Note: the PDK is modified. The flow below ran on IHP SG13G2 with a modified .lib file, in which the cells' delays, pin capacitances and power were randomly rescaled. The results are therefore not those of the original IHP SG13G2. The other PDK files (.lef, .gds, wire RC) are unchanged.

## src/rtl/opb_reg_pkg.sv

```systemverilog
// Shared types and helpers for the OPB register bank.
//   opb_state_e : bus handshake state (IDLE -> ACK -> TURN)
//   lane_mask   : expands a byte-enable vector into a 32-bit write mask
//   be_merge    : byte-enable merge of new write data into an old word
// Byte-enable vectors here use register bit order: be[k] covers bits [8k+7:8k],
// so OPB_BE[0] (big-endian lane 0) lands on be[3].
package opb_reg_pkg;

   localparam int unsigned OPB_DW         = 32;
   localparam int unsigned BYTES_PER_WORD = 4;

   typedef enum logic [1:0] {
      ST_IDLE = 2'd0,
      ST_ACK  = 2'd1,
      ST_TURN = 2'd2
   } opb_state_e;

   // One byte-enable bit per 8-bit lane of the register word.
   function automatic logic [OPB_DW-1:0] lane_mask(input logic [BYTES_PER_WORD-1:0] be);
      logic [OPB_DW-1:0] mask;
      mask = '0;
      for (int unsigned k = 0; k < BYTES_PER_WORD; k++) begin
         mask[8*k +: 8] = {8{be[k]}};
      end
      return mask;
   endfunction

   // Enabled lanes take the new data, the rest keep the old word.
   function automatic logic [OPB_DW-1:0] be_merge(input logic [OPB_DW-1:0]         old_word,
                                                  input logic [OPB_DW-1:0]         new_word,
                                                  input logic [BYTES_PER_WORD-1:0] be);
      logic [OPB_DW-1:0] mask;
      mask = lane_mask(be);
      return (old_word & ~mask) | (new_word & mask);
   endfunction

endpackage

```

## src/rtl/opb_slave_handshake.sv

```systemverilog
// OPB slave handshake: address-window decode, IDLE/ACK/TURN sequencing and
// capture of the transaction attributes.
// Ports:
//   i_clk, i_rst      clock, synchronous active-high reset
//   i_select, i_rnw   OPB select and read/not-write
//   i_addr            byte address (register bit order, MSB = OPB_ABus[0])
//   i_be, i_wdata     byte enables / write data in register bit order
//   o_rd_en_c         read captured on this edge (sample read data now)
//   o_cap_idx_c       word index of the address currently on the bus
//   o_ack             transfer acknowledge, high for the ACK cycle only
//   o_wr_en           ACK cycle of a write to a control register
//   o_idx, o_be, o_wdata  latched word index, byte enables, write data
module opb_slave_handshake
   import opb_reg_pkg::*;
#(
   parameter int unsigned AW       = 32,
   parameter logic [31:0] BASEADDR = 32'h01001100,
   parameter logic [31:0] HIGHADDR = 32'h010011FF,
   parameter int unsigned NUM_CTRL = 4,
   parameter int unsigned IDX_W    = AW - 2
) (
   input  logic                      i_clk,
   input  logic                      i_rst,
   input  logic                      i_select,
   input  logic                      i_rnw,
   input  logic [AW-1:0]             i_addr,
   input  logic [BYTES_PER_WORD-1:0] i_be,
   input  logic [OPB_DW-1:0]         i_wdata,
   output logic                      o_rd_en_c,
   output logic [IDX_W-1:0]          o_cap_idx_c,
   output logic                      o_ack,
   output logic                      o_wr_en,
   output logic [IDX_W-1:0]          o_idx,
   output logic [BYTES_PER_WORD-1:0] o_be,
   output logic [OPB_DW-1:0]         o_wdata
);

   opb_state_e                r_state;
   opb_state_e                w_state_nxt;
   logic                      w_capture;
   logic                      w_hit;
   logic [AW-1:0]             w_base;
   logic [AW-1:0]             w_high;
   logic [AW-1:0]             w_offset;
   logic [1:0]                w_unused_lsb;
   logic                      r_ack;
   logic                      r_wr_en;
   logic [IDX_W-1:0]          r_idx;
   logic [BYTES_PER_WORD-1:0] r_be;
   logic [OPB_DW-1:0]         r_wdata;

   // Window decode; the byte offset within a word is ignored.
   assign w_base       = AW'(BASEADDR);
   assign w_high       = AW'(HIGHADDR);
   assign w_offset     = i_addr - w_base;
   assign w_hit        = i_select && (i_addr >= w_base) && (i_addr <= w_high);
   assign o_cap_idx_c  = w_offset[AW-1:2];
   assign w_unused_lsb = w_offset[1:0];

   // State register.
   always_ff @(posedge i_clk) begin
      if (i_rst) begin
         r_state <= ST_IDLE;
      end else begin
         r_state <= w_state_nxt;
      end
   end

   // Next state; hits are only looked at in IDLE so a held select cannot retrigger.
   always_comb begin
      w_state_nxt = r_state;
      w_capture   = 1'b0;
      case (r_state)
         ST_IDLE: begin
            if (w_hit) begin
               w_capture   = 1'b1;
               w_state_nxt = ST_ACK;
            end
         end
         ST_ACK:  w_state_nxt = ST_TURN;
         ST_TURN: w_state_nxt = ST_IDLE;
         default: w_state_nxt = ST_IDLE;
      endcase
   end

   assign o_rd_en_c = w_capture && i_rnw;

   // Transaction capture; ack and write enable are valid for the ACK cycle only.
   always_ff @(posedge i_clk) begin
      if (i_rst) begin
         r_ack   <= 1'b0;
         r_wr_en <= 1'b0;
         r_idx   <= '0;
         r_be    <= '0;
         r_wdata <= '0;
      end else begin
         r_ack   <= w_capture;
         r_wr_en <= w_capture && !i_rnw && (o_cap_idx_c < IDX_W'(NUM_CTRL));
         if (w_capture) begin
            r_idx   <= o_cap_idx_c;
            r_be    <= i_be;
            r_wdata <= i_wdata;
         end
      end
   end

   assign o_ack   = r_ack;
   assign o_wr_en = r_wr_en;
   assign o_idx   = r_idx;
   assign o_be    = r_be;
   assign o_wdata = r_wdata;

endmodule

```

## src/rtl/opb_register_bank.sv

```systemverilog
// OPB slave register bank: NUM_CTRL writable control words followed by
// NUM_STAT read-only status words in one address window.
// Ports:
//   OPB_Clk, OPB_Rst     clock, synchronous active-high reset
//   OPB_ABus/BE/DBus     address, byte enables, write data (big-endian bit order)
//   OPB_RNW, OPB_select  read/not-write, transaction valid
//   OPB_seqAddr          unused
//   Sl_DBus              read data, zero outside the ack cycle
//   Sl_xferAck           one-cycle acknowledge
//   Sl_errAck/retry/toutSup  tied low
//   user_data_out        control word i on [32i+31:32i]
//   user_wr_stb          one-cycle pulse per written control word
//   user_data_in         status word j on [32j+31:32j]
module opb_register_bank
   import opb_reg_pkg::*;
#(
   parameter logic [31:0] C_BASEADDR   = 32'h01001100,
   parameter logic [31:0] C_HIGHADDR   = 32'h010011FF,
   parameter int unsigned C_OPB_AWIDTH = 32,
   parameter int unsigned C_OPB_DWIDTH = 32,
   parameter int unsigned NUM_CTRL     = 4,
   parameter int unsigned NUM_STAT     = 2,
   parameter logic [31:0] CTRL_RESET   = 32'h00000000
) (
   input  logic                         OPB_Clk,
   input  logic                         OPB_Rst,
   input  logic [0:C_OPB_AWIDTH-1]      OPB_ABus,
   input  logic [0:BYTES_PER_WORD-1]    OPB_BE,
   input  logic [0:OPB_DW-1]            OPB_DBus,
   input  logic                         OPB_RNW,
   input  logic                         OPB_select,
   input  logic                         OPB_seqAddr,
   output logic [0:OPB_DW-1]            Sl_DBus,
   output logic                         Sl_xferAck,
   output logic                         Sl_errAck,
   output logic                         Sl_retry,
   output logic                         Sl_toutSup,
   output logic [NUM_CTRL*OPB_DW-1:0]   user_data_out,
   output logic [NUM_CTRL-1:0]          user_wr_stb,
   input  logic [NUM_STAT*OPB_DW-1:0]   user_data_in
);

   localparam int unsigned IDX_W = C_OPB_AWIDTH - 2;

   logic [C_OPB_AWIDTH-1:0]   w_addr;
   logic [BYTES_PER_WORD-1:0] w_be;
   logic [OPB_DW-1:0]         w_wdata;
   logic                      w_unused_seq;
   logic                      w_rd_en_c;
   logic [IDX_W-1:0]          w_cap_idx_c;
   logic                      w_ack;
   logic                      w_wr_en;
   logic [IDX_W-1:0]          w_idx;
   logic [BYTES_PER_WORD-1:0] w_be_q;
   logic [OPB_DW-1:0]         w_wdata_q;
   logic [OPB_DW-1:0]         w_rd_mux;

   logic [OPB_DW-1:0]         r_ctrl [NUM_CTRL];
   logic [NUM_CTRL-1:0]       r_wr_stb;
   logic [OPB_DW-1:0]         r_rd_data;

   // Big-endian OPB vectors map MSB-to-MSB onto register bit order.
   assign w_addr       = OPB_ABus;
   assign w_be         = OPB_BE;
   assign w_wdata      = OPB_DBus;
   assign w_unused_seq = OPB_seqAddr;

   opb_slave_handshake #(
      .AW       (C_OPB_AWIDTH),
      .BASEADDR (C_BASEADDR),
      .HIGHADDR (C_HIGHADDR),
      .NUM_CTRL (NUM_CTRL),
      .IDX_W    (IDX_W)
   ) u_handshake (
      .i_clk       (OPB_Clk),
      .i_rst       (OPB_Rst),
      .i_select    (OPB_select),
      .i_rnw       (OPB_RNW),
      .i_addr      (w_addr),
      .i_be        (w_be),
      .i_wdata     (w_wdata),
      .o_rd_en_c   (w_rd_en_c),
      .o_cap_idx_c (w_cap_idx_c),
      .o_ack       (w_ack),
      .o_wr_en     (w_wr_en),
      .o_idx       (w_idx),
      .o_be        (w_be_q),
      .o_wdata     (w_wdata_q)
   );

   // Read mux over control words, then status words; unmapped indices read 0.
   always_comb begin
      w_rd_mux = '0;
      for (int unsigned i = 0; i < NUM_CTRL; i++) begin
         if (w_cap_idx_c == IDX_W'(i)) begin
            w_rd_mux = r_ctrl[i];
         end
      end
      for (int unsigned j = 0; j < NUM_STAT; j++) begin
         if (w_cap_idx_c == IDX_W'(NUM_CTRL + j)) begin
            w_rd_mux = user_data_in[OPB_DW*j +: OPB_DW];
         end
      end
   end

   // Control registers, write strobes and read-data register.
   // Read data is loaded on the capture edge so it is on the bus only during ACK.
   always_ff @(posedge OPB_Clk) begin
      if (OPB_Rst) begin
         for (int unsigned i = 0; i < NUM_CTRL; i++) begin
            r_ctrl[i] <= CTRL_RESET;
         end
         r_wr_stb  <= '0;
         r_rd_data <= '0;
      end else begin
         r_wr_stb  <= '0;
         r_rd_data <= w_rd_en_c ? w_rd_mux : '0;
         for (int unsigned i = 0; i < NUM_CTRL; i++) begin
            if (w_wr_en && (w_idx == IDX_W'(i))) begin
               r_ctrl[i]   <= be_merge(r_ctrl[i], w_wdata_q, w_be_q);
               r_wr_stb[i] <= 1'b1;
            end
         end
      end
   end

   for (genvar g = 0; g < NUM_CTRL; g++) begin : g_out
      assign user_data_out[OPB_DW*g +: OPB_DW] = r_ctrl[g];
   end

   assign Sl_DBus     = r_rd_data;
   assign Sl_xferAck  = w_ack;
   assign Sl_errAck   = 1'b0;
   assign Sl_retry    = 1'b0;
   assign Sl_toutSup  = 1'b0;
   assign user_wr_stb = r_wr_stb;

endmodule

```

## config.mk

```make
export PLATFORM = ihp-sg13g2
export DESIGN_NAME = opb_register_bank
export DESIGN_NICKNAME = d
export VERILOG_FILES = /design/src/rtl/opb_reg_pkg.sv /design/src/rtl/opb_slave_handshake.sv /design/src/rtl/opb_register_bank.sv
export SDC_FILE = /design/constraint.sdc
export NUM_CORES = 1
export LEC_CHECK = 0
export ABC_AREA = 1
export BUFFER_PORTS_ARGS = -buffer_cell sg13g2_buf_4
export CORE_ASPECT_RATIO = 1.1
export CORE_MARGIN = 25
export CORE_UTILIZATION = 62
export CTS_BUF_LIST = sg13g2_buf_2 sg13g2_buf_4 sg13g2_buf_8
export DETAILED_ROUTE_END_ITERATION = 12
export HOLD_SLACK_MARGIN = 0.08
export LIB_FILES = /design/modified/sg13g2_stdcell_typ_1p20V_25C.lib
export PLACE_DENSITY_LB_ADDON = 0.05
export SYNTH_ARGS = -nofsm -noshare
export SYNTH_HDL_FRONTEND = slang
export SYNTH_HIERARCHICAL = 1
export SYNTH_SLANG_ARGS = --single-unit
```

## constraint.sdc

```tcl
create_clock -name OPB_Clk -period 10.7 [get_ports OPB_Clk]
set_input_delay 2.14 -clock OPB_Clk [delete_from_list [all_inputs] [get_ports OPB_Clk]]
set_output_delay 2.14 -clock OPB_Clk [all_outputs]
set_load 0.01 [all_outputs]
```

## ihp-sg13g2_excerpts/config.mk

```make
# From ihp-sg13g2/config.mk (excerpt)
# A value set with ?= is a default, which the design's own settings replace.
export DONT_USE_CELLS += \
sg13g2_lgcp_1 \
sg13g2_sighold \
sg13g2_slgcp_1 \
sg13g2_dfrbp_2
export MIN_ROUTING_LAYER    ?= Metal2
export MAX_ROUTING_LAYER    ?= Metal5
```

## ihp-sg13g2_excerpts/tech.lef

```lef
# From ihp-sg13g2/lef/sg13g2_tech.lef (excerpt)
LAYER Metal1
  TYPE ROUTING ;
  DIRECTION HORIZONTAL ;
  PITCH 0.42 ;
  WIDTH 0.16 ;
END Metal1
LAYER Metal2
  TYPE ROUTING ;
  DIRECTION VERTICAL ;
  PITCH 0.48 ;
  WIDTH 0.20 ;
END Metal2
LAYER Metal3
  TYPE ROUTING ;
  DIRECTION HORIZONTAL ;
  PITCH 0.42 ;
  WIDTH 0.20 ;
END Metal3
LAYER Metal4
  TYPE ROUTING ;
  DIRECTION VERTICAL ;
  PITCH 0.48 ;
  WIDTH 0.20 ;
END Metal4
LAYER Metal5
  TYPE ROUTING ;
  DIRECTION HORIZONTAL ;
  PITCH 0.42 ;
  WIDTH 0.20 ;
END Metal5
# From ihp-sg13g2/lef/sg13g2_stdcell.lef (excerpt)
SITE CoreSite
  CLASS CORE ;
  SIZE 0.48 BY 3.78 ;
END CoreSite
```

## ihp-sg13g2_excerpts/setRC.tcl

```tcl
# From ihp-sg13g2/setRC.tcl (excerpt)
# Resistance in kohm and capacitance in pF, per um of wire. Final timing uses extracted values instead.
set_layer_rc -layer Metal2 -resistance 2.53519E-03 -capacitance 1.69121E-04
set_layer_rc -layer Metal3 -resistance 1.54329E-03 -capacitance 1.82832E-04
set_layer_rc -layer Metal4 -resistance 6.31424E-04 -capacitance 1.66454E-04
set_layer_rc -layer Metal5 -resistance 6.84051E-04 -capacitance 8.57431E-05
set_wire_rc -signal -resistance 2.07259E-03 -capacitance 1.73072E-04
set_wire_rc -clock -resistance 2.48603E-03 -capacitance 1.44812E-04
```

## ihp-sg13g2_excerpts/modified/cells.lib

```liberty
/* Modified .lib (not the original IHP SG13G2 values) */
/* An excerpt, not the whole library; the values are the modified ones that the flow read. It holds,
   for a selection of cell families, the type with the most total area after synthesis of the first
   run. Some cells of the worst setup path after layout of the first run are included. Some of that
   path's arcs have their delay table, with only the index points near the path's slews and loads.
   Further tables are examples, with their first few index points only. Everything else is left out.
   */
/* /design/modified/sg13g2_stdcell_typ_1p20V_25C.lib (modified) */
library (sg13g2_stdcell_typ_1p20V_25C) {
  delay_model : table_lookup;
  capacitive_load_unit (1,pf);
  leakage_power_unit : "1pW";
  time_unit : "1ns";
  voltage_unit : "1V";
  nom_voltage : 1.2;
  power_lut_template (POWER_7x7ds1) {
    variable_1 : input_transition_time;
    variable_2 : total_output_net_capacitance;
  }
  lu_table_template (TIMING_DELAY_7x7ds1) {
    variable_1 : input_net_transition;
    variable_2 : total_output_net_capacitance;
  }
  power_lut_template (passive_POWER_7x1ds1) {
    variable_1 : input_transition_time;
  }
  cell (sg13g2_a21oi_1) {
    area : 9.072;
    cell_leakage_power : 153.399;
    pin (Y) {
      direction : "output";
      function : "!((A1*A2)+B1)";
      timing () {
        related_pin : "A1";
        timing_sense : negative_unate;
        timing_type : combinational;
        cell_rise (TIMING_DELAY_7x7ds1) {
          index_1 ("0.0186, 0.0966");
          index_2 ("0.001, 0.0234, 0.039");
          values ( \
            "0.0670816, 0.255545, 0.384292", \
            "0.103886, 0.301962, 0.431315" \
          );
        }
      }
    }
    pin (A1) {
      direction : "input";
      capacitance : 0.00379754;
    }
    pin (A2) {
      direction : "input";
      capacitance : 0.00384236;
    }
    pin (B1) {
      direction : "input";
      capacitance : 0.00362665;
    }
  }
  cell (sg13g2_and3_1) {
    area : 12.7008;
    cell_leakage_power : 227.326;
    pin (X) {
      direction : "output";
      function : "(A*B*C)";
      timing () {
        related_pin : "A";
        timing_sense : positive_unate;
        timing_type : combinational;
        cell_rise (TIMING_DELAY_7x7ds1) {
          index_1 ("0.0186, 0.0966");
          index_2 ("0.001, 0.0234, 0.039");
          values ( \
            "0.113275, 0.20854, 0.263933", \
            "0.153342, 0.249251, 0.305007" \
          );
        }
      }
    }
    pin (A) {
      direction : "input";
      capacitance : 0.00251036;
    }
    pin (B) {
      direction : "input";
      capacitance : 0.00248927;
    }
    pin (C) {
      direction : "input";
      capacitance : 0.00249726;
    }
  }
  cell (sg13g2_buf_1) {
    area : 7.2576;
    cell_leakage_power : 146.722;
    pin (X) {
      direction : "output";
      function : "A";
    }
    pin (A) {
      direction : "input";
      capacitance : 0.00248973;
    }
  }
  cell (sg13g2_buf_4) {
    area : 14.5152;
    pin (X) {
      direction : "output";
      function : "A";
      timing () {
        related_pin : "A";
        timing_sense : positive_unate;
        timing_type : combinational;
        cell_fall (TIMING_DELAY_7x7ds1) {
          index_1 ("0.0186, 0.0966");
          index_2 ("0.001, 0.0936, 0.156");
          values ( \
            "0.0780558, 0.158308, 0.202574", \
            "0.124806, 0.206319, 0.250781" \
          );
        }
      }
    }
    pin (A) {
      direction : "input";
      capacitance : 0.00407237;
    }
  }
  cell (sg13g2_dfrbpq_1) {
    area : 48.9888;
    cell_leakage_power : 607.514;
    pin (Q) {
      direction : "output";
      function : "IQ";
      timing () {
        related_pin : "CLK";
        timing_sense : non_unate;
        timing_type : rising_edge;
        cell_rise (TIMING_DELAY_7x7ds1) {
          index_1 ("0.0186, 0.0966, 0.174");
          index_2 ("0.001, 0.0234");
          values ( \
            "0.251662, 0.356705", \
            "0.312152, 0.41812", \
            "0.353479, 0.459253" \
          );
        }
      }
    }
    pin (CLK) {
      direction : "input";
      capacitance : 0.00382216;
      internal_power () {
        rise_power (passive_POWER_7x1ds1) {
          index_1 ("0.0186, 0.0966, 0.174");
          values ( \
            "0.00773276, 0.00746235, 0.00748083" \
          );
        }
      }
    }
    pin (D) {
      direction : "input";
      capacitance : 0.00195908;
    }
    pin (RESET_B) {
      direction : "input";
      capacitance : 0.00701959;
    }
    ff (IQ,IQN) {
      clear : "RESET_B'";
      clocked_on : "CLK";
      next_state : "D";
    }
  }
  cell (sg13g2_inv_1) {
    area : 5.4432;
    cell_leakage_power : 86.9444;
    pin (Y) {
      direction : "output";
      function : "!(A)";
      timing () {
        related_pin : "A";
        timing_sense : negative_unate;
        timing_type : combinational;
        cell_fall (TIMING_DELAY_7x7ds1) {
          index_1 ("0.3294, 0.6408, 1.263");
          index_2 ("0.039, 0.0648");
          values ( \
            "0.470524, 0.610422", \
            "0.643426, 0.82839", \
            "0.89258, 1.14696" \
          );
        }
      }
    }
    pin (A) {
      direction : "input";
      capacitance : 0.00289612;
    }
  }
  cell (sg13g2_nand2_1) {
    area : 7.2576;
    cell_leakage_power : 90.1826;
    pin (Y) {
      direction : "output";
      function : "!(A*B)";
      timing () {
        related_pin : "A";
        timing_sense : negative_unate;
        timing_type : combinational;
        cell_fall (TIMING_DELAY_7x7ds1) {
          index_1 ("0.0966, 0.174, 0.3294");
          index_2 ("0.001, 0.0234, 0.039");
          values ( \
            "0.0703985, 0.220247, 0.306135", \
            "0.0874777, 0.267593, 0.359353", \
            "0.110834, 0.342016, 0.449662" \
          );
        }
      }
      internal_power () {
        related_pin : "B";
        rise_power (POWER_7x7ds1) {
          index_1 ("0.0186, 0.0966, 0.174");
          index_2 ("0.001, 0.0234, 0.039");
          values ( \
            "0.00224424, 0.00241398, 0.00238558", \
            "0.00206872, 0.00225736, 0.00226334", \
            "0.00220257, 0.00218641, 0.00222911" \
          );
        }
      }
    }
    pin (A) {
      direction : "input";
      capacitance : 0.00409802;
    }
    pin (B) {
      direction : "input";
      capacitance : 0.00422893;
    }
  }
  cell (sg13g2_nor2_2) {
    area : 10.8864;
    pin (Y) {
      direction : "output";
      function : "!(A+B)";
      timing () {
        related_pin : "A";
        timing_sense : negative_unate;
        timing_type : combinational;
        cell_rise (TIMING_DELAY_7x7ds1) {
          index_1 ("0.0966, 0.174, 0.3294");
          index_2 ("0.039, 0.0648");
          values ( \
            "0.237966, 0.335602", \
            "0.272448, 0.372026", \
            "0.331062, 0.439423" \
          );
        }
      }
    }
    pin (A) {
      direction : "input";
      capacitance : 0.00777645;
    }
    pin (B) {
      direction : "input";
      capacitance : 0.00750979;
    }
  }
  cell (sg13g2_nor3_1) {
    area : 9.072;
    cell_leakage_power : 155.938;
    pin (Y) {
      direction : "output";
      function : "!(A+B+C)";
    }
    pin (A) {
      direction : "input";
      capacitance : 0.00403471;
    }
    pin (B) {
      direction : "input";
      capacitance : 0.00404983;
    }
    pin (C) {
      direction : "input";
      capacitance : 0.00388434;
    }
  }
  cell (sg13g2_nor3_2) {
    area : 16.3296;
    pin (Y) {
      direction : "output";
      function : "!(A+B+C)";
      timing () {
        related_pin : "A";
        timing_sense : negative_unate;
        timing_type : combinational;
        cell_rise (TIMING_DELAY_7x7ds1) {
          index_1 ("0.0186, 0.0966, 0.174");
          index_2 ("0.001, 0.0468");
          values ( \
            "0.0907665, 0.356867", \
            "0.123358, 0.392432", \
            "0.142708, 0.42069" \
          );
        }
      }
    }
    pin (A) {
      direction : "input";
      capacitance : 0.00771798;
    }
    pin (B) {
      direction : "input";
      capacitance : 0.00770741;
    }
    pin (C) {
      direction : "input";
      capacitance : 0.00746628;
    }
  }
  cell (sg13g2_o21ai_1) {
    area : 9.072;
    cell_leakage_power : 168.431;
    pin (Y) {
      direction : "output";
      function : "!((A1+A2)*B1)";
      timing () {
        related_pin : "A2";
        timing_sense : negative_unate;
        timing_type : combinational;
        cell_rise (TIMING_DELAY_7x7ds1) {
          index_1 ("0.0186, 0.0966, 0.174, 0.3294, 0.6408");
          index_2 ("0.001, 0.0234");
          values ( \
            "0.0760289, 0.281273", \
            "0.114267, 0.32759", \
            "0.141105, 0.372834", \
            "0.179824, 0.45694", \
            "0.236969, 0.591223" \
          );
        }
      }
      internal_power () {
        related_pin : "B1";
        rise_power (POWER_7x7ds1) {
          index_1 ("0.0186, 0.0966");
          index_2 ("0.001, 0.0234, 0.039");
          values ( \
            "0.00131187, 0.00170969, 0.00170378", \
            "0.00119306, 0.00152686, 0.00155704" \
          );
        }
      }
    }
    pin (A1) {
      direction : "input";
      capacitance : 0.0034727;
    }
    pin (A2) {
      direction : "input";
      capacitance : 0.00344082;
    }
    pin (B1) {
      direction : "input";
      capacitance : 0.00330592;
    }
  }
  cell (sg13g2_or2_1) {
    area : 9.072;
    cell_leakage_power : 99.9586;
    pin (X) {
      direction : "output";
      function : "(A+B)";
      timing () {
        related_pin : "A";
        timing_sense : positive_unate;
        timing_type : combinational;
        cell_rise (TIMING_DELAY_7x7ds1) {
          index_1 ("0.0186, 0.0966, 0.174");
          index_2 ("0.001, 0.0234");
          values ( \
            "0.077786, 0.168831", \
            "0.129072, 0.220839", \
            "0.162146, 0.255112" \
          );
        }
      }
    }
    pin (A) {
      direction : "input";
      capacitance : 0.00325875;
    }
    pin (B) {
      direction : "input";
      capacitance : 0.0030322;
    }
  }
  cell (sg13g2_tiehi) {
    area : 7.2576;
    cell_leakage_power : 102.196;
    pin (L_HI) {
      direction : "output";
      function : "1";
    }
  }
  cell (sg13g2_xnor2_1) {
    area : 14.5152;
    cell_leakage_power : 342.79;
    pin (Y) {
      direction : "output";
      function : "!(A^B)";
      timing () {
        related_pin : "A";
        timing_sense : non_unate;
        timing_type : combinational;
        cell_rise (TIMING_DELAY_7x7ds1) {
          index_1 ("0.0186, 0.0966, 0.174");
          index_2 ("0.001, 0.0234, 0.039");
          values ( \
            "0.0571159, 0.195736, 0.290164", \
            "0.0860347, 0.229512, 0.324323", \
            "0.104, 0.258685, 0.354315" \
          );
        }
      }
    }
    pin (A) {
      direction : "input";
      capacitance : 0.00702724;
    }
    pin (B) {
      direction : "input";
      capacitance : 0.00636039;
    }
  }
}
```

Results with the modified .lib:
# Word-level counts from Yosys, hierarchy flattened
# Memories as Yosys holds them, arrays and structs flattened.
# Cells that the tools add are included.
[totals] register_bits=106 latch_bits=0 ramBits=128 rom_bits=0 inputBits=137 out_inout_bits=168 elab_cells=80 n_memories=1
[mem_list] memory="r_ctrl" depth=4 width=32 rd=4 rd_ports_with_merged_regs=0 wr=4 line_no="opb_register_bank.sv:58" source="logic [OPB_DW-1:0] r_ctrl [NUM_CTRL];"
[op_classes] add_sub_neg=1 multipliers=0 div=0 magnitude_cmp=3 eq_ne=10 n_shift=0 mux=28 n_bitwise=15 reduce_logical=14
[op_table] operator="$mux 32" n=10
[op_table] operator="$and 32x32->32" n=5
[op_table] operator="$or 32x32->32" n=4
[op_table] operator="$eq 30x2->1 const B" n=4
[op_table] operator="$eq 30x1->1 const B" n=2
[op_table] operator="$eq 30x3->1 const B" n=2
[op_table] operator="$logic_not 30->1" n=2
[op_table] operator="$ge 32x25->1 const B" n=1
[op_table] operator="$le 32x25->1 const B" n=1
[op_table] operator="$not 32->32" n=1
[op_table] operator="$sub 32x25->32 const B" n=1
[op_table] operator="$lt 30x3->1 const B" n=1
[op_table] operator="$mux 1" n=16
[op_table] operator="$logic_and 1x1->1" n=9
[op_table] operator="$or 1x1->1" n=4
[op_table] operator="$pmux 2 s2" n=1
[op_table] operator="$eq 2x1->1 const B" n=1
[op_table] operator="$logic_not 2->1" n=1
[op_table] operator="$mux 2" n=1
[op_table] operator="$ne 2x1->1 const B" n=1
[op_table] operator="$reduce_or 2->1" n=1
[op_table] operator="$logic_not 1->1" n=1
[op_table] operator="$not 1->1" n=1

# Longest topological paths before layout
# Gate-level depths: netlist of the first run.
[depth] ltp_word=8 depth_mapped=21 mapped_depth_nobuf=19

# Cells and area by module
# The synthesis of the first run kept the hierarchy.
[modules_own_cells] mod="opb_register_bank" instances=1 cells_each=1406 area_each_um2=17962.6
[modules_own_cells] mod="opb_slave_handshake" instances=1 cells_each=431 area_each_um2=6718.7

# Worst setup path before layout of the first run
# OpenSTA, ideal clock, no wires.
[synth_path] path_kind="input port to flip-flop" start="input port OPB_ABus[22] in the netlist's numbering" end="register r_rd_data[15] (netlist: Sl_DBus[16])" t_arrival_ps=5022 slack_ps=5466 stages=20 n_path_buf=1 path_cell_list="nor3_2 -> nand2_2 -> nand2_2 -> nand3_1 -> nor2_1 -> nand2_2 -> nor2b_2 -> nand2_1 -> o21ai_1 -> nand2_1 -> nor2_1 -> nand2_1 -> nor2_2 -> nand4_1 -> buf_2 -> nor2_2 -> inv_8 -> o21ai_1 -> nor2_1 -> nor2_1"
[synth_via] elab_chain_len=8 word_cells_on_any_way=22
[synth_rtl] item="start, declared" line_no="opb_register_bank.sv:27" source="input logic [0:C_OPB_AWIDTH-1] OPB_ABus,"
[synth_rtl] item="$sub 32x25->32 *" line_no="opb_slave_handshake.sv:55" source="assign w_offset = i_addr - w_base;"
[synth_rtl] item="via w_cap_idx_c[21]" line_no="opb_register_bank.sv:50" source="logic [IDX_W-1:0] w_cap_idx_c;"
[synth_rtl] item="$logic_not 30->1" line_no="opb_register_bank.sv:95" source="if (w_cap_idx_c == IDX_W'(i)) begin"
[synth_rtl] item="$mux 32 (4 in series)" line_no="opb_register_bank.sv:95"
[synth_rtl] item="$mux 32" line_no="opb_register_bank.sv:100" source="if (w_cap_idx_c == IDX_W'(NUM_CTRL + j)) begin"
[synth_rtl] item="$mux 32 *" line_no="opb_register_bank.sv:100"
[synth_rtl] item="end signal, assigned" line_no="opb_register_bank.sv:117" source="r_rd_data <= w_rd_en_c ? w_rd_mux : '0;"
[synth_rtl] item="end, declared" line_no="opb_register_bank.sv:60" source="logic [OPB_DW-1:0] r_rd_data;"
# Mark *: on every way through the listed nets, which the timed path passes. The rest lies on a longest branch.
# A chain may end at the register's enable or synchronous reset.

# Worst setup path in the final report of the first run
[layout_path] start="input port OPB_ABus[22] in the netlist's numbering" end="register r_rd_data[4] (netlist: Sl_DBus[27])"
# Same word-level chain as after synthesis.

# The excerpt's cells in the synthesized netlist of the first run
[synth_cell_usage] lib_cell="dfrbpq_1" n=234 total_area_um2=11463.4
[synth_cell_usage] lib_cell="nand2_1" n=449 total_area_um2=3258.7
[synth_cell_usage] lib_cell="o21ai_1" n=154 total_area_um2=1397.1
[synth_cell_usage] lib_cell="inv_1" n=235 total_area_um2=1279.2
[synth_cell_usage] lib_cell="nor3_1" n=141 total_area_um2=1279.2
[synth_cell_usage] lib_cell="buf_1" n=96 total_area_um2=696.7
[synth_cell_usage] lib_cell="and3_1" n=24 total_area_um2=304.8
[synth_cell_usage] lib_cell="xnor2_1" n=16 total_area_um2=232.2
[synth_cell_usage] lib_cell="nor2_2" n=10 total_area_um2=108.9
[synth_cell_usage] lib_cell="a21oi_1" n=9 total_area_um2=81.6
[synth_cell_usage] lib_cell="nor3_2" n=4 total_area_um2=65.3
[synth_cell_usage] lib_cell="or2_1" n=3 total_area_um2=27.2
[synth_cell_usage] lib_cell="buf_4" n=1 total_area_um2=14.5
[synth_cell_usage] lib_cell="tiehi" n=2 total_area_um2=14.5
[synth_cell_usage] lib_cell="other types (19)" n=459 total_area_um2=4458.0
[synth_cell_usage] lib_cell="all cells" n=1837 total_area_um2=24681.3

# Worst setup path after layout of the first run, arc by arc
# Extracted parasitics: loads include the wires, and delays are computed at the effective capacitance, not at the whole load.
[layout_launch] path_kind="input port to flip-flop" input_arrival_ns=2.1400
[layout_arcs] lib_cell="buf_4" arc="A to X" edge_in_out="fall to fall" wire_delay_in_ns=0.0001 in_slew_ns=0.0002 load_pF=0.0205 arc_delay_ns=0.0837
[layout_arcs] lib_cell="nor3_2" arc="A to Y" edge_in_out="fall to rise" wire_delay_in_ns=0.0002 in_slew_ns=0.0362 load_pF=0.0204 arc_delay_ns=0.2112
[layout_arcs] lib_cell="nand2_2" arc="A to Y" edge_in_out="rise to fall" wire_delay_in_ns=0.0003 in_slew_ns=0.2050 load_pF=0.0169 arc_delay_ns=0.1554
[layout_arcs] lib_cell="nand2_2" arc="A to Y" edge_in_out="fall to rise" wire_delay_in_ns=0.0001 in_slew_ns=0.1182 load_pF=0.0369 arc_delay_ns=0.1565
[layout_arcs] lib_cell="nand3_1" arc="A to Y" edge_in_out="rise to fall" wire_delay_in_ns=0.0002 in_slew_ns=0.1354 load_pF=0.0114 arc_delay_ns=0.2001
[layout_arcs] lib_cell="nor2_1" arc="B to Y" edge_in_out="fall to rise" wire_delay_in_ns=0.0001 in_slew_ns=0.1746 load_pF=0.0189 arc_delay_ns=0.2641
[layout_arcs] lib_cell="nand2_2" arc="A to Y" edge_in_out="rise to fall" wire_delay_in_ns=0.0002 in_slew_ns=0.2473 load_pF=0.0220 arc_delay_ns=0.1907
[layout_arcs] lib_cell="nor2b_2" arc="A to Y" edge_in_out="fall to rise" wire_delay_in_ns=0.0001 in_slew_ns=0.1494 load_pF=0.0145 arc_delay_ns=0.1398
[layout_arcs] lib_cell="nand2_1" arc="A to Y" edge_in_out="rise to fall" wire_delay_in_ns=0.0002 in_slew_ns=0.1212 load_pF=0.0119 arc_delay_ns=0.1535
[layout_arcs] lib_cell="o21ai_1" arc="A2 to Y" edge_in_out="fall to rise" wire_delay_in_ns=0.0001 in_slew_ns=0.1235 load_pF=0.0053 arc_delay_ns=0.1658
[layout_arcs] lib_cell="nand2_1" arc="A to Y" edge_in_out="rise to fall" wire_delay_in_ns=0.0000 in_slew_ns=0.1301 load_pF=0.0043 arc_delay_ns=0.1015
[layout_arcs] lib_cell="nor2_1" arc="B to Y" edge_in_out="fall to rise" wire_delay_in_ns=0.0000 in_slew_ns=0.0728 load_pF=0.0049 arc_delay_ns=0.0986
[layout_arcs] lib_cell="nand2_1" arc="B to Y" edge_in_out="rise to fall" wire_delay_in_ns=0.0000 in_slew_ns=0.0891 load_pF=0.0090 arc_delay_ns=0.1259
[layout_arcs] lib_cell="nor2_2" arc="A to Y" edge_in_out="fall to rise" wire_delay_in_ns=0.0001 in_slew_ns=0.1020 load_pF=0.0482 arc_delay_ns=0.2736
[layout_arcs] lib_cell="nand4_1" arc="A to Y" edge_in_out="rise to fall" wire_delay_in_ns=0.0025 in_slew_ns=0.2762 load_pF=0.0606 arc_delay_ns=0.8516
[layout_arcs] lib_cell="nor2_2" arc="B to Y" edge_in_out="fall to rise" wire_delay_in_ns=0.0007 in_slew_ns=0.9021 load_pF=0.0315 arc_delay_ns=0.4518
[layout_arcs] lib_cell="inv_1" arc="A to Y" edge_in_out="rise to fall" wire_delay_in_ns=0.0004 in_slew_ns=0.3881 load_pF=0.0412 arc_delay_ns=0.5155
[layout_arcs] lib_cell="o21ai_1" arc="A2 to Y" edge_in_out="fall to rise" wire_delay_in_ns=0.0006 in_slew_ns=0.3691 load_pF=0.0084 arc_delay_ns=0.2814
[layout_arcs] lib_cell="nor2_1" arc="A to Y" edge_in_out="rise to fall" wire_delay_in_ns=0.0001 in_slew_ns=0.2124 load_pF=0.0128 arc_delay_ns=0.1615
[layout_arcs] lib_cell="nor2_1" arc="B to Y" edge_in_out="fall to rise" wire_delay_in_ns=0.0003 in_slew_ns=0.1110 load_pF=0.0027 arc_delay_ns=0.0938
[layout_capture] t_arrival_ns=6.8224 t_required_ns=10.8667 slack_ns=4.0444

Results with the modified .lib:
==> results of run 1 <==
metrics by stage:
| stage | cells | hold slack [ns] | setup WS, ns |
|---|---|---|---|
| finish | 2443 | 0.457 | 4.04 |
| floorplan | 2071 | 0.399 | 5.47 |
| detailed placement | 2401 | 0.442 | 3.70 |
| CTS | 2443 | 0.461 | 4.10 |
| global route | 2443 | 0.471 | 3.61 |
| global placement | 2401 | 0.422 | 3.86 |
routing by layer:
layer   routed length [µm]  global-route usage, %
Metal2               31500                   34.0
Metal3               30900                   22.7
Metal4                5590                   1.25
Metal5                 426                  0.144
final cells by class:
class,instances,share of cell area [%]
Clock buffer,41,3.06
Timing Repair Buffer,454,17.3
Multi-Input combinational cell,1239,33.7
Clock inverter,1,0.0574
Tie cell,237,5.44
Sequential cell,234,36.3
Inverter,237,4.13
state kept, by name, indices dropped and copies added, names as in the netlist:
register,flops
u_handshake/o_wr_en,1
u_handshake/o_be,4
user_wr_stb,4
u_handshake/o_ack,1
r_ctrl,128
Sl_DBus,32
u_handshake/o_idx,30
u_handshake/r_state,2
u_handshake/o_wdata,32
final timing paths:
check | startpoint | end | cells past startpoint
setup reg to reg | u_handshake/r_state[1] | Sl_DBus[17] | 9
hold / removal | u_handshake/o_idx[25] | u_handshake/o_idx[25] | 1
setup / recovery | OPB_ABus[22] | Sl_DBus[27] | 20
hold reg to reg | u_handshake/o_idx[25] | u_handshake/o_idx[25] | 1
synthesized netlist by cell type (3+ instances only):
master,count,area (µm²)
a21oi_1,9,81.6
nor3_2,4,65.3
nor4_2,3,65.3
nor2b_1,76,689
nand2_2,12,131
nor2_1,137,994
nand3_1,135,1220
xnor2_1,16,232
xor2_1,3,43.5
buf_8,19,448
or2_1,3,27.2
nor2_2,10,109
buf_1,96,697
and2_1,4,36.3
inv_1,235,1280
o21ai_1,154,1400
nand4_1,12,131
dfrbpq_1,234,11500
nor3_1,141,1280
buf_2,8,72.6
nand3b_1,40,508
nand2_1,449,3260
and3_1,24,305
worst max-delay path, cell delays in order:
cell	delay, ns
buf_4	0.08
nor3_2	0.21
nand2_2	0.16
nand2_2	0.16
nand3_1	0.20
nor2_1	0.26
nand2_2	0.19
nor2b_2	0.14
nand2_1	0.15
o21ai_1	0.17
nand2_1	0.10
nor2_1	0.10
nand2_1	0.13
nor2_2	0.27
nand4_1	0.85
nor2_2	0.45
inv_1	0.52
o21ai_1	0.28
nor2_1	0.16
nor2_1	0.09
placed cells by master, fill, tap and decap left out, types with 9 or more instances in the layout:
master,n
nand2_2,12
buf_1,156
and3_1,24
dfrbpq_1,234
buf_4,298
tiehi,234
nor2_1,137
xnor2_1,16
nor2b_1,76
inv_1,235
nand2_1,449
buf_8,41
nor3_1,141
nand3b_1,40
o21ai_1,154
nand3_1,135
nand4_1,12
a21oi_1,9
nor2_2,10
logic make-up after synthesis:
group	synth area share, %
AND/OR/NAND/NOR	36.0
XOR/XNOR	1.12
buffers and inverters	10.3
AO/OA/AOI/OAI	6.10
other	0.0882
flip-flops	46.4
where the power goes:
group	internal [W]	total, W	switching (W)
registers	0.000824	0.000825	0.000000193
clock network	0.000219	0.000491	0.000272
logic	0.0000262	0.0000673	0.0000408
total	0.00107	0.00138	0.000313
==> results.tsv, run 1 <==
stage	metric	value	unit
route	drt_wl_total	68300	µm
clock_network	ctsHoldBuffers	0	
finish	regArea	11500	µm²
clock_network	clk_pin_slew	0.04	ns
synthesis	yosysWarnings	4	
setup_path	path_class	input pin to flop	
synthesis	syn_inst	1837	
floorplanning	ioPinCount	305	
route	drt_iter0_markers	1474	
finish	area_delta_synth_final	28.0	%
placed_design	gp_congestion	0.589	
grt	grtUsageTotal	14.2	%
grt	grt_pass1_wl	102000	µm
clock_network	cts-root-buf	buf_8	
timing	worst_pin_slew	0.902	ns
power	power.density	43.8	nW/µm²
grt	overflow	0	
route	drt_pass1_iterations	5	
power	p_total	0.00138	W
synthesis	synthesis.area	24700	µm²
timing	rsz0062_at_grt	no	
outcome	status	finished clean	
placed_design	hpwlAfterDp	55600	µm
placed_design	io_buffers	298	
power	p_leak	956	nW
clock_network	cts_setup_buffers	0	
route	drc	0	
floorplanning	num_tap_cells	0	
clock_network	cts_resized	0	
timing	setup_tns	0	ns
finish	drive_above_1_share	15.3	%
setup_path	r2r_slack	7.26	ns
floorplanning	rows	54	
route	via_per_inst	5.77	
route	vias	14100	
floorplanning	initial_utilization	63.8	%
timing	relSlewSlack	64.0	%
synthesis	yosysUniqueCellTypes	33	
grt	antenna_found_initial	0	
floorplanning	die_w	240	µm
placed_design	placed_cell_area	30600	µm²
timing	period_needed	6.66	ns
finish	multi_input_area	10700	µm²
floorplanning	die_h	259	µm
floorplanning	dieArea	62300	µm²
setup_path	crit_fanout	8	
grt	grt_max_degree	9	
finish	fill_cells	1649	
timing	hold_violations	0	
timing	fmax	150	MHz
synthesis	synth.yosys.seq_area_share	46.4	%
floorplanning	core_area	38700	µm²
timing	final-setup-viol-count	0	
finish	nets	2579	
clock_network	numCtsBuffers	39	
timing	post-route-period-util	62.2	%
power	ir_worst_vdd	943	µV
clock_network	cts_sinks	234	
flow_run	cap_viol_max_count	0	
finish	fin_area	31600	µm²
synthesis	synth_ff_type	dfrbpq_1	
route	wl_per_cell	28.0	µm
synthesis	ys_seq_elements	234	
clock_network	clockBufferDepth	3	
setup_path	cp-end-kind	flop	
timing	slew_viol_final	0	
clock_network	cts_tree	done	
setup_path	cp-start-kind	input pin	
synthesis	syn_area_per_cell	13.4	µm²
clock_network	cts_max_level	3	
route	antenna_left	0	
timing	finClkSkew	0.0156	ns
setup_path	required	10.87	ns
grt	grt_pass1_vias	13700	
setup_path	worstPathArrival	6.82	ns
timing	drv_fanout	0	
finish	diodes	0	
hold_path	min_path_type	flop to flop	
finish	final_core_util	81.6	%
clock_network	insertion_delay	0.38	ns
Note: power is estimated with default switching activity, not from simulation.
==> inputs of run 2 (changes only) <==
--- a/config.mk
+++ b/config.mk
@@ -9,7 +9,7 @@
 export BUFFER_PORTS_ARGS = -buffer_cell sg13g2_buf_4
 export CORE_ASPECT_RATIO = 1.1
 export CORE_MARGIN = 25
-export CORE_UTILIZATION = 62
+export CORE_UTILIZATION = 57
 export CTS_BUF_LIST = sg13g2_buf_2 sg13g2_buf_4 sg13g2_buf_8
 export DETAILED_ROUTE_END_ITERATION = 12
 export HOLD_SLACK_MARGIN = 0.08
==> constraint.sdc (replaced) <==
create_clock -name OPB_Clk -period 6.8 [get_ports OPB_Clk]
set_input_delay 1.36 -clock OPB_Clk [delete_from_list [all_inputs] [get_ports OPB_Clk]]
set_output_delay 1.36 -clock OPB_Clk [all_outputs]
set_load 0.01 [all_outputs]
Results with the modified .lib:
==> run 2 against run 1 <==
Utilization decreased by 7.5 points. Sequential share of layout area about the same. Non-clock buffer count decreased by 1. Clock-buffer cell count unchanged. Sequential cell count unchanged. Sequential power increased by 58%. Worst hold slack improved by 0.00057 ns. Largest power group unchanged. Highest routed layer unchanged.
==> results.tsv, run 2 (synthesis gave the netlist of run 1 again) <==
stage	metric	value	unit	change
flow_run	cap_viol_max_count	0		unchanged
finish	nets	2578		was 2579
setup_path	crit_fanout	7		was 8
setup_path	required	6.97	ns	was 10.87 ns
floorplanning	ioPinCount	305		unchanged
hold_path	min_path_type	flop to flop		unchanged
placed_design	placed_cells	2400		was 2401
outcome	status	finished clean		unchanged
finish	multi_input_area	10700	µm²	unchanged
floorplanning	die_h	268	µm	was 259 µm
floorplanning	die_w	248	µm	was 240 µm
route	antenna_left	0		unchanged
timing	drv_fanout	0		unchanged
setup_path	cp-end-kind	flop		unchanged
finish	largest_register_ffs	128		unchanged
clock_network	clk_pin_slew	0.04	ns	about the same
clock_network	ctsHoldBuffers	0		unchanged
timing	fmax	181	MHz	
timing	hold_violations	0		unchanged
finish	final_cells	2442		was 2443
power	power.density	68.6	nW/µm²	was 43.8 nW/µm²
floorplanning	num_tap_cells	0		unchanged
finish	fin_area	31600	µm²	about the same
route	wl_per_cell	27.2	µm	was 28.0 µm
finish	fill_cells	2052		was 1649
clock_network	cts_tree	done		unchanged
finish	top_register	r_ctrl		unchanged
placed_design	placed_cell_area	30600	µm²	about the same
timing	rsz0062_at_grt	no		unchanged
finish	final_common_cell	nand2_1		unchanged
finish	final_cell_mix	nand2_1, buf_4, inv_1, dfrbpq_1, tiehi		unchanged
clock_network	cts-root-buf	buf_8		unchanged
timing	setup_tns	0	ns	unchanged
route	via_per_inst	5.55		was 5.77
grt	grt_max_degree	9		unchanged
placed_design	gp_congestion	0.586		was 0.589
clock_network	cts_max_level	3		unchanged
timing	finClkSkew	0.0154	ns	was 0.0156 ns
timing	final-setup-viol-count	0		unchanged
setup_path	cp-start-kind	input pin		unchanged
finish	final_core_util	74.1	%	was 81.6%
power	p_leak	1340	nW	was 956 nW
timing	relSlewSlack	73.0	%	was 64.0%
floorplanning	core_area	42600	µm²	was 38700 µm²
clock_network	numCtsBuffers	39		unchanged
timing	whs	0.458	ns	was 0.457 ns
finish	regArea	11500	µm²	unchanged
clock_network	cts_setup_buffers	0		unchanged
route	drt_pass1_iterations	5		unchanged
clock_network	cts_resized	0		unchanged
clock_network	cts_sinks	234		unchanged
grt	grtUsageTotal	12.9	%	was 14.2%
grt	overflow	0		unchanged
floorplanning	initial_utilization	57.9	%	was 63.8%
route	drt_wl_total	66400	µm	was 68300 µm
timing	worst_pin_slew	0.676	ns	was 0.902 ns
route	vias	13500		was 14100
clock_network	insertion_delay	0.38	ns	about the same
floorplanning	rows	57		was 54
grt	grt_pass1_vias	13300		was 13700
placed_design	io_buffers	298		unchanged
finish	diodes	0		unchanged
setup_path	path_class	input pin to flop		unchanged
floorplanning	dieArea	66600	µm²	was 62300 µm²
clock_network	clockBufferDepth	3		unchanged
finish	drive_above_1_share	15.4	%	was 15.3%
finish	area_delta_synth_final	28.0	%	about the same
grt	antenna_found_initial	0		unchanged
timing	slew_viol_final	0		unchanged
route	drc	0		unchanged
setup_path	worstPathArrival	5.71	ns	was 6.82 ns
grt	grt_pass1_wl	98500	µm	was 102000 µm
power	ir_worst_vdd	2020	µV	was 943 µV
route	drt_iter0_markers	1045		was 1474
timing	period_needed	5.54	ns	
placed_design	hpwlAfterDp	54800	µm	was 55600 µm
timing	post-route-period-util	81.5	%	
## run 2: per-layer routing
| metal | vias to the layer above | track usage [%] | wire length (µm) |
|---|---|---|---|
| Metal5 | - | 0 | 143 |
| Metal4 | 17 | 0.399 | 3720 |
| Metal3 | 550 | 21.8 | 31200 |
| Metal2 | 6030 | 30.4 | 31300 |
| Metal1 | 6950 | - | - |
## run 2: final cells by class
cell class | count | share of cell area [%]
timing repair buffer | 453 | 17.3
sequential | 234 | 36.3
multi-input combinational | 1239 | 33.7
tie | 237 | 5.45
clock inverter | 1 | 0.0574
inverter | 237 | 4.13
clock buffer | 41 | 3.06
## run 2: stage by stage
step                power, W  setup slack [ns]
detailed placement   0.00142             0.998
CTS                  0.00216              1.42
finish               0.00217              1.26
floorplan            0.00137              2.35
global route         0.00222             0.954
global placement     0.00142              1.15
## run 2: power breakdown
| group | internal [W] | switching [W] |
|---|---|---|
| sequential | 0.00130 | 0.000000321 |
| clock | 0.000345 | 0.000418 |
| combinational | 0.0000411 | 0.0000625 |
## run 2: final timing paths
path	cells past startpoint	slack [ns]	start	to
worst max-delay path	21	1.26	OPB_ABus[17]	Sl_DBus[4]
worst min-delay path	1	0.46	u_handshake/o_idx[8]	u_handshake/o_idx[8]
worst max register to register	9	3.58	u_handshake/r_state[1]	Sl_DBus[23]
worst min register to register	1	0.46	u_handshake/o_idx[8]	u_handshake/o_idx[8]
## run 2: critical path: stages
cell and delay [ns]:
buf_4 0.07, inv_1 0.12, nand2_1 0.16, inv_1 0.22, nand3_1 0.24, nor2_1 0.26
nand2_2 0.19, nor2b_2 0.13, nand2_1 0.14, o21ai_1 0.16, nand2_1 0.10, nor2_1 0.10
nand2_1 0.12, nor2_2 0.26, nand4_1 0.57, nor2_2 0.72, inv_8 0.21, buf_1 0.23
o21ai_1 0.16, nor2_1 0.09, nor2_1 0.08
==> inputs of run 3 (changes only) <==
==> constraint.sdc (replaced) <==
create_clock -name OPB_Clk -period 5.25 [get_ports OPB_Clk]
set_input_delay 1.05 -clock OPB_Clk [delete_from_list [all_inputs] [get_ports OPB_Clk]]
set_output_delay 1.05 -clock OPB_Clk [all_outputs]
set_load 0.01 [all_outputs]
Results with the modified .lib:
==> run 3 against run 2 <==
Utilization grew 0.11 points. Routed wire length about the same. Sequential cell count unchanged. Combinational power rose by 30%. Via count about the same. Critical path depth is 2 higher. Register-to-register slack got worse by 1.8 ns. Clock power is 30% higher. Sequential share of layout area fell by 0.056 points. Sequential power up 29%. Final cell count up 0.20%. Largest cell class unchanged. Largest power group unchanged. Highest routed layer unchanged.
==> results.tsv, run 3 (synthesis gave the netlist of run 1 again) <==
stage	metric	value	unit	change
outcome	status	finished clean		unchanged
hold_path	min_path_type	flop to flop		unchanged
grt	antenna_found_initial	0		unchanged
grt	overflow	0		unchanged
timing	fmax	206	MHz	
timing	drv_fanout	0		unchanged
route	metal3_length	31300	µm	was 31200 µm
setup_path	cp-start-kind	input pin		unchanged
placed_design	io_buffers	298		unchanged
timing	slew_viol_final	0		unchanged
power	power_frac_clock	35.4	%	was 35.3%
power	internal-power	0.00218	W	was 0.00168 W
timing	period_needed	4.87	ns	
timing	worst_pin_slew	0.813	ns	was 0.676 ns
flow_run	cap_viol_max_count	0		unchanged
floorplanning	die_w	248	µm	unchanged
clock_network	cts_tree	done		unchanged
timing	finClkSkew	0.0147	ns	was 0.0154 ns
setup_path	cpPeakStageDelay	0.32	ns	was 0.72 ns
clock_network	cts_sinks	234		unchanged
grt	grt_pass1_vias	13400		was 13300
finish	area_delta_synth_final	28.2	%	was 28.0%
route	drt_pass1_iterations	5		unchanged
hold_path	holdPathStages	1		unchanged
power	seq_power_share	59.8	%	was 59.9%
setup_path	reg2regPathDepth	9		unchanged
power	p_leak	1330	nW	was 1340 nW
finish	largest_register_ffs	128		unchanged
setup_path	slowest_stage	nor3_1		was nor2_2
finish	final_cell_mix	nand2_1, buf_4, inv_1, dfrbpq_1, tiehi		unchanged
finish	drive_above_1_share	15.4	%	about the same
clock_network	insertion_delay	0.38	ns	about the same
grt	grtUsageTotal	12.9	%	about the same
timing	rsz0062_at_grt	no		unchanged
timing	setup_tns	0	ns	unchanged
route	metal2Wirelength	30800	µm	was 31300 µm
power	ir_worst_vdd	3290	µV	was 2020 µV
route	wl_per_cell	27.1	µm	was 27.2 µm
clock_network	numCtsBuffers	39		unchanged
setup_path	path_class	input pin to flop		unchanged
power	power.density	88.9	nW/µm²	was 68.6 nW/µm²
floorplanning	num_tap_cells	0		unchanged
setup_path	worstPathArrival	5.03	ns	was 5.71 ns
route	via_per_inst	5.53		was 5.55
grt	grt_max_degree	9		unchanged
clock_network	cts-root-buf	buf_8		unchanged
floorplanning	ioPinCount	305		unchanged
power	switching_power	0.000630	W	was 0.000481 W
setup_path	required	5.42	ns	was 6.97 ns
placed_design	hpwlAfterDp	54400	µm	was 54800 µm
setup_path	cp-end-kind	flop		unchanged
route	drt_iter0_markers	1061		was 1045
finish	top_register	r_ctrl		unchanged
finish	final_common_cell	nand2_1		unchanged
clock_network	clk_pin_slew	0.05	ns	was 0.04 ns
route	wl_metal4	4200	µm	was 3720 µm
power	p_total	0.00281	W	was 0.00217 W
grt	grt_pass1_wl	98400	µm	was 98500 µm
route	highest_layer	Metal5		unchanged
setup_path	cp_common_cell	nand2_1		
floorplanning	die_h	268	µm	unchanged
route	drt_wl_total	66400	µm	about the same
finish	diodes	0		unchanged
placed_design	dpl_worst_slack	0.0213	ns	was 0.998 ns
floorplanning	core_area	42600	µm²	unchanged
floorplanning	initial_utilization	57.9	%	unchanged
timing	fin_ws	0.385	ns	was 1.26 ns
timing	final-setup-viol-count	0		unchanged
finish	final_core_util	74.2	%	was 74.1%
setup_path	path_cells	buf_4 > nor3_2 > nand2_2 > nand2_2 > nand3_1 > nor2_2 > nand2_2 > nor2b_2 > nand2_1 > o21ai_1 > nand2_1 > nor2_1 > nand2_1 > nor2_2 > nand4_1 > buf_2 > buf_1 > buf_1 > nor3_1 > nor2_1 > nand2_1 > nor2b_1 > nor2b_1		was buf_4 > inv_1 > nand2_1 > inv_1 > nand3_1 > nor2_1 > nand2_2 > nor2b_2 > nand2_1 > o21ai_1 > nand2_1 > nor2_1 > nand2_1 > nor2_2 > nand4_1 > nor2_2 > inv_8 > buf_1 > o21ai_1 > nor2_1 > nor2_1
floorplanning	rows	57		unchanged
floorplanning	dieArea	66600	µm²	unchanged
clock_network	clockBufferDepth	3		unchanged
power	switching_share	22.4	%	was 22.2%
power	combPwrFrac	4.8	%	about the same
placed_design	gp_congestion	0.587		was 0.586
timing	post-route-period-util	92.7	%	
timing	relSlewSlack	67.6	%	was 73.0%
route	vias	13500		about the same
timing	hold_violations	0		unchanged
route	antenna_left	0		unchanged
route	drc	0		unchanged
setup_path	crit_fanout	8		was 7
clock_network	cts_max_level	3		unchanged
finish	nets	2583		was 2578
clock_network	cts_setup_buffers	0		unchanged
==> run 3: changes by cell type in the layout (fill, tap and decap cells not counted) <==
cell    before  now
buf_2        1    2
buf_4      298  299
nor2_1     137  136
buf_1      154  157
nor2_2      10   11
==> run 3: power groups by stage <==
stage,logic (W),clock network (W),registers [W]
floorplan,0.0000689,0,0.00171
global placement,0.000128,0,0.00171
detailed placement,0.000130,0,0.00171
CTS,0.000130,0.000995,0.00168
global route,0.000147,0.00106,0.00168
finish,0.000135,0.000996,0.00168
==> run 3: path summary, 6_finish.rpt <==
| kind | startpoint | end | slack, ns |
|---|---|---|---|
| worst max register to register | u_handshake/r_state[0] | Sl_DBus[14] | 1.79 |
| worst min register to register | u_handshake/r_state[1] | u_handshake/r_state[1] | 0.45 |
| worst max-delay path | OPB_ABus[22] | Sl_DBus[2] | 0.38 |
| worst min-delay path | u_handshake/r_state[1] | u_handshake/r_state[1] | 0.45 |
==> run 3: cell type report <==
class                      count  area [µm²]
inverter                     237        1300
clock inverter                 1        18.1
sequential                   234       11500
timing repair buffer         458        5500
clock buffer                  41         967
fill                        2082       11000
tie                          237        1720
multi-input combinational   1239       10700
==> run 3: per-stage QoR <==
stage	hold WS [ns]	cells	instance area [µm²]
after global routing	0.467	2447	31600
after global placement	0.421	2405	30600
final	0.447	2447	31600
after detailed placement	0.429	2405	30600
after floorplan	0.399	2071	26400
after CTS	0.452	2447	31600
==> run 3: per-layer routing <==
| layer | global-route usage [%] | vias up |
|---|---|---|
| Metal5 | 0 | - |
| Metal4 | 0.701 | 16 |
| Metal3 | 21.7 | 502 |
| Metal2 | 30.0 | 6061 |
| Metal1 | - | 6957 |
==> run 3: worst max-delay path: cells and delay by family <==
kind | cells | cell delay [ns]
compound gates | 1 | 0.17
buf+inv | 4 | 0.88
simple gates | 18 | 2.91
==> run 3: repair_timing <==
item                       4_1_cts  5_1_grt
setup endpoints to repair        0        1
resized for setup                0        1
hold buffers                     0        0
